## config.mk

```make
export PLATFORM = asap7
export DESIGN_NAME = left_shift_pipe
export DESIGN_NICKNAME = d
export VERILOG_FILES = /design/src/rtl/left_shift_pipe_pkg.sv /design/src/rtl/left_shift_stage.sv /design/src/rtl/left_shift_pipe.sv
export SDC_FILE = /design/constraint.sdc
export NUM_CORES = 1
export LEC_CHECK = 0
export BUFFER_PORTS_ARGS = -buffer_cell BUFx2_ASAP7_75t_R
export CAP_MARGIN = 20
export CORE_UTILIZATION = 50
export CORNER = TC
export CTS_BUF_LIST = BUFx4_ASAP7_75t_R BUFx8_ASAP7_75t_R
export DETAILED_ROUTE_END_ITERATION = 12
export GPL_ROUTABILITY_DRIVEN = 1
export HOLD_SLACK_MARGIN = 12.0
export PLACE_DENSITY = 0.8
export SLEW_MARGIN = 20
export SYNTH_ARGS = -nofsm -noshare
export SYNTH_HDL_FRONTEND = slang
export SYNTH_HIERARCHICAL = 1
export SYNTH_MINIMUM_KEEP_SIZE = 0
export SYNTH_SLANG_ARGS = --single-unit
```

## constraint.sdc

```tcl
# times in ps, capacitances in fF
create_clock -name clk -period 247 [get_ports clk]
set_input_delay 49.4 -clock clk [delete_from_list [all_inputs] [get_ports clk]]
set_output_delay 49.4 -clock clk [all_outputs]
set_load 0.5 [all_outputs]
```

## src/rtl/left_shift_pipe_pkg.sv

```systemverilog
// Shared sizing helpers for the left shifter: ceil-log2 and the derived stage count.
package left_shift_pipe_pkg;

    function automatic int clog2(input int value);
        int result;
        int v;
        result = 0;
        v      = value - 1;
        while (v > 0) begin
            result = result + 1;
            v      = v >> 1;
        end
        return result;
    endfunction

    // One registered stage per shift-amount bit.
    function automatic int stages_for(input int width);
        return clog2(width);
    endfunction

endpackage

```

## src/rtl/left_shift_stage.sv

```systemverilog
// One register slice of the pipelined left shifter: conditional shift by 2^k, then register.
module left_shift_stage
    import left_shift_pipe_pkg::*;
#(
    parameter  int width  = 8,
    parameter  int k      = 0,
    localparam int STAGES = stages_for(width)
) (
    input  logic              clk,
    input  logic              rst,
    input  logic              in_valid,
    input  logic [width-1:0]  in_data,
    input  logic [STAGES-1:0] in_shift,
    input  logic              down_ready,
    output logic              ready,
    output logic              out_valid,
    output logic [width-1:0]  out_data,
    output logic [STAGES-1:0] out_shift
);

    localparam int AMT = 1 << k;

    logic              valid_q, valid_d;
    logic [width-1:0]  data_q,  data_d;
    logic [STAGES-1:0] shift_q, shift_d;
    logic [width-1:0]  shifted;

    assign shifted = in_data << AMT;
    assign ready   = !valid_q || down_ready;

    always_comb begin
        valid_d = valid_q;
        data_d  = data_q;
        shift_d = shift_q;
        if (ready) begin
            valid_d = in_valid;
            // Data only moves with a real word so a drained stage keeps its last value.
            if (in_valid) begin
                data_d  = in_shift[k] ? shifted : in_data;
                shift_d = in_shift;
            end
        end
    end

    always_ff @(posedge clk or negedge rst) begin
        if (!rst) begin
            valid_q <= 1'b0;
            data_q  <= '0;
            shift_q <= '0;
        end else begin
            valid_q <= valid_d;
            data_q  <= data_d;
            shift_q <= shift_d;
        end
    end

    assign out_valid = valid_q;
    assign out_data  = data_q;
    assign out_shift = shift_q;

endmodule

```

## src/rtl/left_shift_pipe.sv

```systemverilog
// Pipelined logarithmic left shifter with valid/ready on both sides and full backpressure.
module left_shift_pipe
    import left_shift_pipe_pkg::*;
#(
    parameter  int width  = 8,
    localparam int STAGES = stages_for(width)
) (
    input  logic              clk,
    input  logic              rst,
    input  logic              i_valid,
    output logic              i_ready,
    input  logic [width-1:0]  i_bits,
    input  logic [STAGES-1:0] shift,
    output logic              o_valid,
    input  logic              o_ready,
    output logic [width-1:0]  o_bits
);

    logic              valid_chain [STAGES+1];
    logic [width-1:0]  data_chain  [STAGES+1];
    logic [STAGES-1:0] shift_chain [STAGES+1];
    logic              ready_chain [STAGES+1];

    assign valid_chain[0]      = i_valid;
    assign data_chain[0]       = i_bits;
    assign shift_chain[0]      = shift;
    assign ready_chain[STAGES] = o_ready;

    genvar gi;
    generate
        for (gi = 0; gi < STAGES; gi++) begin : g_stage
            left_shift_stage #(
                .width (width),
                .k     (gi)
            ) u_stage (
                .clk        (clk),
                .rst        (rst),
                .in_valid   (valid_chain[gi]),
                .in_data    (data_chain[gi]),
                .in_shift   (shift_chain[gi]),
                .down_ready (ready_chain[gi+1]),
                .ready      (ready_chain[gi]),
                .out_valid  (valid_chain[gi+1]),
                .out_data   (data_chain[gi+1]),
                .out_shift  (shift_chain[gi+1])
            );
        end
    endgenerate

    // Empty stages look ready during reset, so the handshake is masked explicitly.
    assign i_ready = ready_chain[0] && rst;
    assign o_valid = valid_chain[STAGES];
    assign o_bits  = data_chain[STAGES];

endmodule

```

# Word-level counts from Yosys, hierarchy flattened
# Cells that the tools add are included.
# op_classes
n_reduce_logical,10
n_mux,3
# op_table
op,n
$mux W8,3
$reduce_and A2 Y1,3
$logic_not A1 Y1,3
$logic_or A1 B1 Y1,3
$logic_and A1 B1 Y1,1
# word_totals
in_bits,15
elab_cells,21
reg_bits,33

# Longest topological paths before layout
# Gate-level depths: netlist of the first run.
# depth
depth_word,5
mapped_depth,9
ltp_nobuf,5

# Modules after synthesis
# The synthesis of the first run kept the hierarchy.
# by_module_without_submodules
mod,cells_per_inst,n_inst,area_each_um2,seq_area_each_um2
left_shift_stage (g_stage[0].u_stage),72,1,9.885,4.549
left_shift_stage (g_stage[1].u_stage),69,1,9.419,4.549
left_shift_stage (g_stage[2].u_stage),65,1,8.908,4.549
left_shift_pipe,1,1,0.146,0.000

# Worst setup path before layout of the first run
# Ideal clock, no wire load.
# synth_path
path_kind,register to register
from,register g_stage[2].u_stage.valid_q
to,register g_stage[0].u_stage.data_q[1]
arrival_time_ps,241.4
setup_ps,23.5
path_slack_ps,-17.9
period_less_slack_ps,264.9
stages_incl_launch_ff,9
path_buffers,3
required_ps,223.5
cell_sequence,DFFASRHQNx1 -> OR2x2 -> BUFx6f -> OR2x2 -> BUFx6f -> OA21x2 -> BUFx6f -> OA211x2 -> AOI21x1
# synth_lines
item,line_no,text
from (decl),left_shift_stage.sv:23,"logic valid_q, valid_d;"
from (signal assigned),left_shift_stage.sv:51,valid_q <= valid_d;
to (signal assigned),left_shift_stage.sv:52,data_q <= data_d;
to (decl),left_shift_stage.sv:24,"logic [width-1:0] data_q, data_d;"

==> summary.md, run 1 <==
| Metric | Value |
|---|---|
| Worst skew pair latency | 53 ps |
| Number of buffers created by CTS | 5 |
| Leak | ~0.019 uW |
| Syn_area_per_cell | 0.135 sq um |
| Power Internal | about 290 uW |
| WL final | 329 um |
| Wirelength per Cell | 1.14 um |
| Status | finished with violations |
| Final nets | 252 |
| Reg2Reg Depth | 7 |
| Global-route wire length before repair | 579 um |
| Final antenna-violating net count | 0 |
| Sequential share of power | 44.3% |
| Min Tclk post-route | ~290 ps |
| Max cap viols | 0 |
| Final Cycle Share | 116% |
| Vias in the first global route | 1390 |
| Layout Skew | around 2.7 ps |
| Clock slew at reported path FFs | 19 ps |
| Worst Path Buf+Inv | 1 |
| Placement Setup Slack | between 10 and 15 ps |
| Clock power frac | between 20% and 30% |
| Final Max Slew Viols | 0 |
| Power per standard cell area | ~15000 nW/um^2 |
| HP Class | in2reg |
| H-tree Lvls | 2 |
| Final cell count without fillers | 288 |
| Post-DP Area | 27.3 sq um |
| Failing checks | setup timing |
| Starting DRT DRC Count | 45 |
| CTS tree | done |
| Synthesized instance count | 183 |
| Crit Path Category | reg2out |
| Critical path depth | 5 |
| RSZ-0062 raised after global routing | true |
| CP delay by family, top | simple AND/OR/NAND/NOR gates |
| Max Freq | 3.49 GHz |
| Clock tree buffer depth | 2 |
| WHS | 21.8 ps |
| Slowest CP cell | DFFASRHQNx1 |
| Area of the core | roughly 47 sq um |
| Aggregate global-route resource usage | under 10% |
| Share of cells above drive strength 1 | 33.2% |
| R2r startpoint | g_stage[2].u_stage/out_valid |
| Synth-to-layout area growth | 16.9% |
| Peak supply drop | roughly 2.7 mV |
| Cells along the critical path | OR2x2 > OR2x2 > OR2x6 > AND2x4 > BUFx6f |
| Final HPWL DP | 255 um |
| Post-Syn Area | 24.7 sq um |
| Hold Crit Depth | 3 |
| Starting Density | 52.5% |
| Via count | 1439 |
| Worst setup SP type | flip-flop |
| Clock Sinks | 30 |
| Yosys Warn Count | 35 |
| Critical Path AT | 237 ps |
| First-pass iteration count of the detailed router | 2 |
| Net Sw Frac | about a third |
| Die width | 9.03 um |
| Port bufs | 24 |
| Die H | 9.03 um |
| Final WS setup | -39.2 ps |
| Worst hold path endpoint | g_stage[0].u_stage/out_valid |
| CP peak stage delay | 66 ps |
| Setup slack, reg-to-reg | -12 ps |
| Gr ovfl total | 0 |
| GR Layer Usage M3 | about an eighth |
| GRT M4 Usage | 3.59% |
| IO Pins | 25 |
| Total power | 429 uW |
| Diodes inserted | 0 |
| Die area | ~80 sq um |
| Final hold vios | 0 |
| Gate power share | 30.9% |
| GR Layer Usage M2 | 10.5% |
| Hold_buf cts | 0 |
| Final GP Congestion | 0.494 |
| Crit path max fanout | 3 |
| FF-to-FF End | g_stage[0].u_stage/out_data[1] |
| Slew @ Worst Pin | 105 ps |
| CP Data Required Time | 198 ps |
| Largest net degree at the start of global routing | 31 |
| Design area | roughly 29 sq um |
| Rows | 25 |
| Rel. slew slack | 67.1% |
| Most used cell, CP | OR2x2 |
| Vias per cell | 5.00 |
| Final setup fails | 10 |
| Root Buffer | BUFx4 |
| # placed instances | 275 |
| Hold Path Origin | i_valid |
| DRC | 0 |
| Crit end category | primary output |
| GR peak layer | M3 |
| Switching Power | around 140 uW |
==> how the worst max path moves through the flow <==
stage / slack, ps / start / to
after floorplan: -17 / g_stage[2].u_stage/out_valid / g_stage[0].u_stage/out_data[1]
after detailed placement: 11 / g_stage[2].u_stage/out_valid / i_ready
after global routing: -47 / g_stage[2].u_stage/out_valid / i_ready
after CTS: -40 / g_stage[2].u_stage/out_valid / i_ready
final: -39 / g_stage[2].u_stage/out_valid / i_ready
after global placement: 12 / o_ready / i_ready
==> state kept, by name, indices dropped and copies added, names as in the netlist <==
register	count
g_stage.u_stage/out_data	24
g_stage.u_stage/out_valid	3
g_stage.u_stage/out_shift	3
==> power groups by stage <==
stage	registers, uW	logic (uW)	clock network (uW)
after floorplan	191	115	0
after global placement	193	126	0
after detailed placement	194	128	0
after CTS	190	131	107
after global routing	192	142	111
final	190	133	106
==> cell type report <==
type | instances | area [sq um]
Clock buffer | 7 | 0.787
Tap cell | 50 | 1.46
Multi-Input combinational cell | 85 | 8.92
Fill cell | 247 | 18.2
Timing Repair Buffer | 32 | 2.64
Clock inverter | 1 | 0.0583
Inverter | 53 | 2.32
Sequential cell | 30 | 11.4
Tie cell | 30 | 1.31
==> layer usage <==
metal	up-vias	wire length (um)
M7	-	0
M6	0	0
M5	0	10
M4	9	34
M3	41	165
M2	759	117
M1	630	-
==> tightest hold or removal path, cell delays in order <==
cell	delay [ps]
BUFx2	21
INVx1	11
NAND2x1	9
==> layout by cell type, fill, tap and decap left out, types with 7 or more instances in the layout <==
cell / instances
INVx1: 53
DFFASRHQNx1: 30
TIEHIx1: 30
BUFx2: 23
NAND2x1: 20
OA211x2: 17
AOI21x1: 17
AO21x2: 8
AND3x1: 7
==> through the flow <==
stage	setup TNS (ps)	utilization, %
after floorplan	-146	-
after global placement	0	58.0
after detailed placement	0	58.0
after CTS	-55.7	60.6
after global routing	-194	61.4
final	-117	61.4
==> timing repair <==
action	in CTS	in global routing
gates cloned	0	1
endpoints found under the setup margin	1	8
pin swaps	1	5
setup buffers	2	2
resized for setup	3	3
No activity file was read; power rests on OpenSTA's default activity.
==> inputs of run 2 (changes only) <==
Settings changed: SKIP_LAST_GASP set to 1, SLEW_MARGIN 20 to 40.
==> summary.md, run 2 (synthesized netlist as in run 1, its figures left out) <==
| Metric | Value |
|---|---|
| Status | finished with violations |
| Failing checks | setup timing |
| Gr ovfl total | 0 |
| Vias per cell | roughly 5.0 |
| RSZ-0062 raised after global routing | true |
| CTS tree | done |
| Port bufs | 24 |
| Die width | roughly 9.0 um |
| First-pass iteration count of the detailed router | 2 |
| CP delay by family, top | simple AND/OR/NAND/NOR gates |
| Final Max Slew Viols | 0 |
| Global-route wire length before repair | 579 um |
| Synth-to-layout area growth | 16.6% |
| Die area | 81.5 sq um |
| R2r startpoint | g_stage[2].u_stage/out_valid |
| WL final | ~330 um |
| Worst hold path endpoint | g_stage[0].u_stage/out_valid |
| Starting Density | 52.5% |
| Final antenna-violating net count | 0 |
| Critical Path AT | 236 ps |
| Worst Path Buf+Inv | 1 |
| Layout Skew | 2.62 ps |
| Min Tclk post-route | around 290 ps |
| DRC | 0 |
| CP peak stage delay | 66 ps |
| Placement Setup Slack | roughly 11 ps |
| Max cap viols | 0 |
| Final GP Congestion | 0.494 |
| Reg2Reg Depth | 7 |
| Peak supply drop | approximately 2.7 mV |
| Leak | 0.0184 uW |
| Clock slew at reported path FFs | about 19 ps |
| Largest net degree at the start of global routing | 31 |
| IO Pins | 25 |
| Final setup fails | 12 |
| FF-to-FF End | g_stage[0].u_stage/out_data[1] |
| Final WS setup | -38.8 ps |
| Rows | 25 |
| Commonest cells after routing, fill and taps aside | 53 x INVx1, 30 x DFFASRHQNx1, 30 x TIEHIx1 |
| Setup slack, reg-to-reg | -11 ps |
| Largest register FFs | 24 |
| Crit end category | primary output |
| Crit path max fanout | 3 |
| Clock Sinks | 30 |
| Starting DRT DRC Count | 52 |
| Rel. slew slack | 67.0% |
| Slowest CP cell | DFFASRHQNx1 |
| Area of the core | roughly 47 sq um |
| Clock tree buffer depth | 2 |
| Crit Path Category | reg2out |
| Final Cycle Share | 116% |
| Diodes inserted | 0 |
| # placed instances | 275 |
| Via count | 1436 |
| Worst setup SP type | flip-flop |
| H-tree Lvls | 2 |
| Hold Path Origin | i_valid |
| Final cell count without fillers | 288 |
| Vias in the first global route | 1390 |
| Power per standard cell area | roughly 15000 nW/um^2 |
| Most common cell after layout, fill and taps aside | INVx1 |
| Final nets | between 200 and 300 |
| Worst skew pair latency | between 50 and 60 ps |
| CP Data Required Time | a little under 200 ps |
| Hold_buf cts | 0 |
| Final hold vios | 0 |
| Max Freq | 3.50 GHz |
| Most used cell, CP | OR2x2 |
| Slew @ Worst Pin | between 100 and 150 ps |
| Share of cells above drive strength 1 | 33.2% |
| Root Buffer | BUFx4 |
| Die H | 9.03 um |
| Hold Crit Depth | 3 |
| Total power | about 430 uW |
| Aggregate global-route resource usage | 5.79% |
| Cells along the critical path | OR2x2 > OR2x2 > OR2x6 > AND2x4 > BUFx6f |
| HP Class | in2reg |
| Number of buffers created by CTS | 5 |
| Final HPWL DP | 255 um |
| Wirelength per Cell | 1.14 um |
==> run 2: cell types whose count changed in the layout (fill, tap and decap cells not counted) <==
| cell | delta |
|---|---|
| BUFx6f | -1 |
| BUFx3 | +1 |
==> run 2: cell type report <==
type,instances,area [sq um]
multi-input cells,85,8.92
tie cells,30,1.31
clock inverters,1,0.0583
fillers,248,18.2
flip-flops and latches,30,11.4
well taps,50,1.46
inverters,53,2.32
clock buffers,7,0.787
repair buffers,32,2.58
==> run 2: tightest hold or removal path: stages <==
cell and delay (ps):
BUFx2 21, INVx1 11, NAND2x1 9
==> run 2: worst max-delay path by stage <==
stage | from | endpoint | depth (start not counted)
6_report | g_stage[2].u_stage/out_valid | i_ready | 5
5_1_grt | g_stage[2].u_stage/out_valid | i_ready | 5
4_1_cts | g_stage[2].u_stage/out_valid | i_ready | 5
3_5_place_dp | g_stage[2].u_stage/out_valid | i_ready | 5
3_3_place_gp | o_ready | i_ready | 6
2_1_floorplan | g_stage[2].u_stage/out_valid | g_stage[0].u_stage/out_data[1] | 8
==> run 2: what timing repair did <==
action	in CTS	in global routing
gates cloned	0	1
setup buffers	2	2
resized for setup	3	1
pin swaps	1	3
endpoints found under the setup margin	1	8
==> run 2: routing by layer <==
metal	global-route usage (%)	vias to the layer above	wire length [um]
M1	-	630	-
M2	10.5	754	117
M3	11.8	43	164
M4	3.59	9	35
M5	2.56	0	10
M6	0	0	0
M7	0	-	0
==> run 2: per-stage QoR <==
stage | instance area, sq um | setup TNS, ps | utilization [%] | hold slack [ps]
after global routing | 28.8 | -196 | 61.3 | 21.1
final | 28.8 | -108 | 61.3 | 21.7
after detailed placement | 27.3 | 0 | 58.0 | 58.2
after global placement | 27.3 | 0 | 58.0 | 57.8
after floorplan | 25.9 | -146 | - | 28.2
after CTS | 28.5 | -55.7 | 60.6 | 17.9
==> run 2: power breakdown <==
part / switching, uW / total [uW] / internal, uW / leakage [uW]
registers: 20.1 / 190 / 170 / 0.00538
logic: 67.0 / 132 / 64.9 / 0.0120
clock network: 48.1 / 106 / 58.0 / 0.00101
==> inputs of run 3 (changes only) <==
Settings changed: CORE_ASPECT_RATIO set to 0.5.
==> summary.md, run 3 (synthesized netlist as in run 1, its figures left out) <==
| Metric | Value |
|---|---|
| Status | finished with violations |
| Failing checks | setup timing |
| Final Cycle Share | 113% |
| Final hold vios | 0 |
| Cells along the critical path | OR2x2 > OR2x2 > OR2x6 > AND2x4 > BUFx6f |
| Number of buffers created by CTS | 5 |
| Rows | 18 |
| Die area | 83.2 sq um |
| Starting DRT DRC Count | 47 |
| CP peak stage delay | a little over 60 ps |
| WL final | 342 um |
| Share of cells above drive strength 1 | 32.6% |
| IO Pins | 25 |
| Final Max Slew Viols | 0 |
| Total power | between 400 and 500 uW |
| First-pass iteration count of the detailed router | 3 |
| Wirelength per Cell | 1.26 um |
| Aggregate global-route resource usage | under 10% |
| Crit path max fanout | 2 |
| Via count | roughly 1500 |
| Placement Setup Slack | 10.8 ps |
| RSZ-0062 raised after global routing | true |
| Largest register FFs | 24 |
| Max cap viols | 0 |
| Rel. slew slack | 67.6% |
| Clock slew at reported path FFs | 19 ps |
| Vias per cell | 5.41 |
| Most common cell after layout, fill and taps aside | INVx1 |
| Clock tree buffer depth | 2 |
| Min Tclk post-route | 279 ps |
| Global-route wire length before repair | 625 um |
| HP Class | in2reg |
| H-tree Lvls | 2 |
| Slew @ Worst Pin | 104 ps |
| Final GP Congestion | 0.510 |
| CTS tree | done |
| Starting Density | 51.4% |
| Setup TNS Final | -32.3 ps |
| Diodes inserted | 0 |
| Gr ovfl total | 0 |
| Power per standard cell area | ~15000 nW/um^2 |
| Vias in the first global route | 1412 |
| Final antenna-violating net count | 0 |
| Port bufs | 24 |
| Final setup fails | 1 |
| Post-DP Area | 26.9 sq um |
| Slowest CP cell | DFFASRHQNx1 |
| Area of the core | slightly below 50 sq um |
| Final nets | 250 |
| Final cell count without fillers | 272 |
| CP Data Required Time | approximately 200 ps |
| Crit Path Category | reg2out |
| Most used cell, CP | OR2x2 |
| Die width | 11.9 um |
| # placed instances | 261 |
| Crit end category | primary output |
| Worst setup SP type | flip-flop |
| DRC | 0 |
| Design area | 28.2 sq um |
| Final WS setup | -32.3 ps |
| Synth-to-layout area growth | 14.0% |
| Root Buffer | BUFx4 |
| Critical Path AT | 230 ps |
| Max Freq | 3.58 GHz |
| Commonest cells after routing, fill and taps aside | 53 x INVx1, 30 x DFFASRHQNx1, 30 x TIEHIx1 |
| Worst skew pair latency | 53 ps |
| Peak supply drop | between 5 and 6 mV |
| Die H | 6.97 um |
| Largest net degree at the start of global routing | 31 |
| Leak | 0.0181 uW |
| Final HPWL DP | 269 um |
| Clock Sinks | 30 |
| Layout Skew | 2.97 ps |
run 3: cell types whose count changed in the layout (fill, tap and decap cells not counted), sizes merged:
cell / previous run / this run
OA21: 4 / 3
BUF: 39 / 38
run 3: worst paths after layout:
check	startpoint	end	slack [ps]	cells after the start
worst max-delay path	g_stage[2].u_stage/out_valid	i_ready	-32	5
worst min-delay path	i_valid	g_stage[0].u_stage/out_valid	19	3
worst max register to register	g_stage[2].u_stage/out_valid	g_stage[0].u_stage/out_data[4]	3	6
worst min register to register	g_stage[2].u_stage/out_data[5]	g_stage[2].u_stage/out_data[5]	57	1
max in group asynchronous	rst	g_stage[0].u_stage/out_shift[1]	197	2
min in group asynchronous	rst	g_stage[2].u_stage/out_data[7]	23	2
run 3: through the flow:
stage	utilization, %	hold WS, ps
2_1_floorplan	-	28.2
3_3_place_gp	56.0	58.3
3_5_place_dp	56.0	58.6
4_1_cts	58.6	18.5
5_1_grt	58.6	18.0
6_report	58.6	18.9
run 3: what timing repair did:
item | 4_1_cts | 5_1_grt
pin swaps | 1 | 1
hold buffers | 0 | 0
cloned | 0 | 0
endpoints found under the setup margin | 1 | 8
resized for setup | 3 | 0
setup buffers | 3 | 0
run 3: per-layer routing:
layer	vias to the layer above	routed length, um	track usage (%)	share of wire [%]
M1	624	-	-	-
M2	765	136	13.8	40
M3	72	152	10.2	44
M4	11	44	2.87	13
M5	0	9	2.25	2.6
M6	0	0	0	0
M7	-	0	0	0
run 3: worst max-delay path: cells and delay by family (launching register included):
family,cells,cell delay [ps]
buffers and inverters,1,15
and+or+nand+nor,4,99
DFF,1,61
run 3: final cells by class:
type                            instances  area, sq um
Fill cell                             284         19.9
Sequential cell                        30         11.4
Clock inverter                          1       0.0583
Clock buffer                            7        0.787
Tie cell                               30         1.31
Multi-Input combinational cell         84         8.82
Inverter                               53         2.32
Timing Repair Buffer                   31         2.43
Tap cell                               36         1.05
run 3: report_power, final:
group | switching [uW] | internal, uW
Clock | 46.9 | 58.0
Combinational | 67.4 | 63.4
Sequential | 20.7 | 170
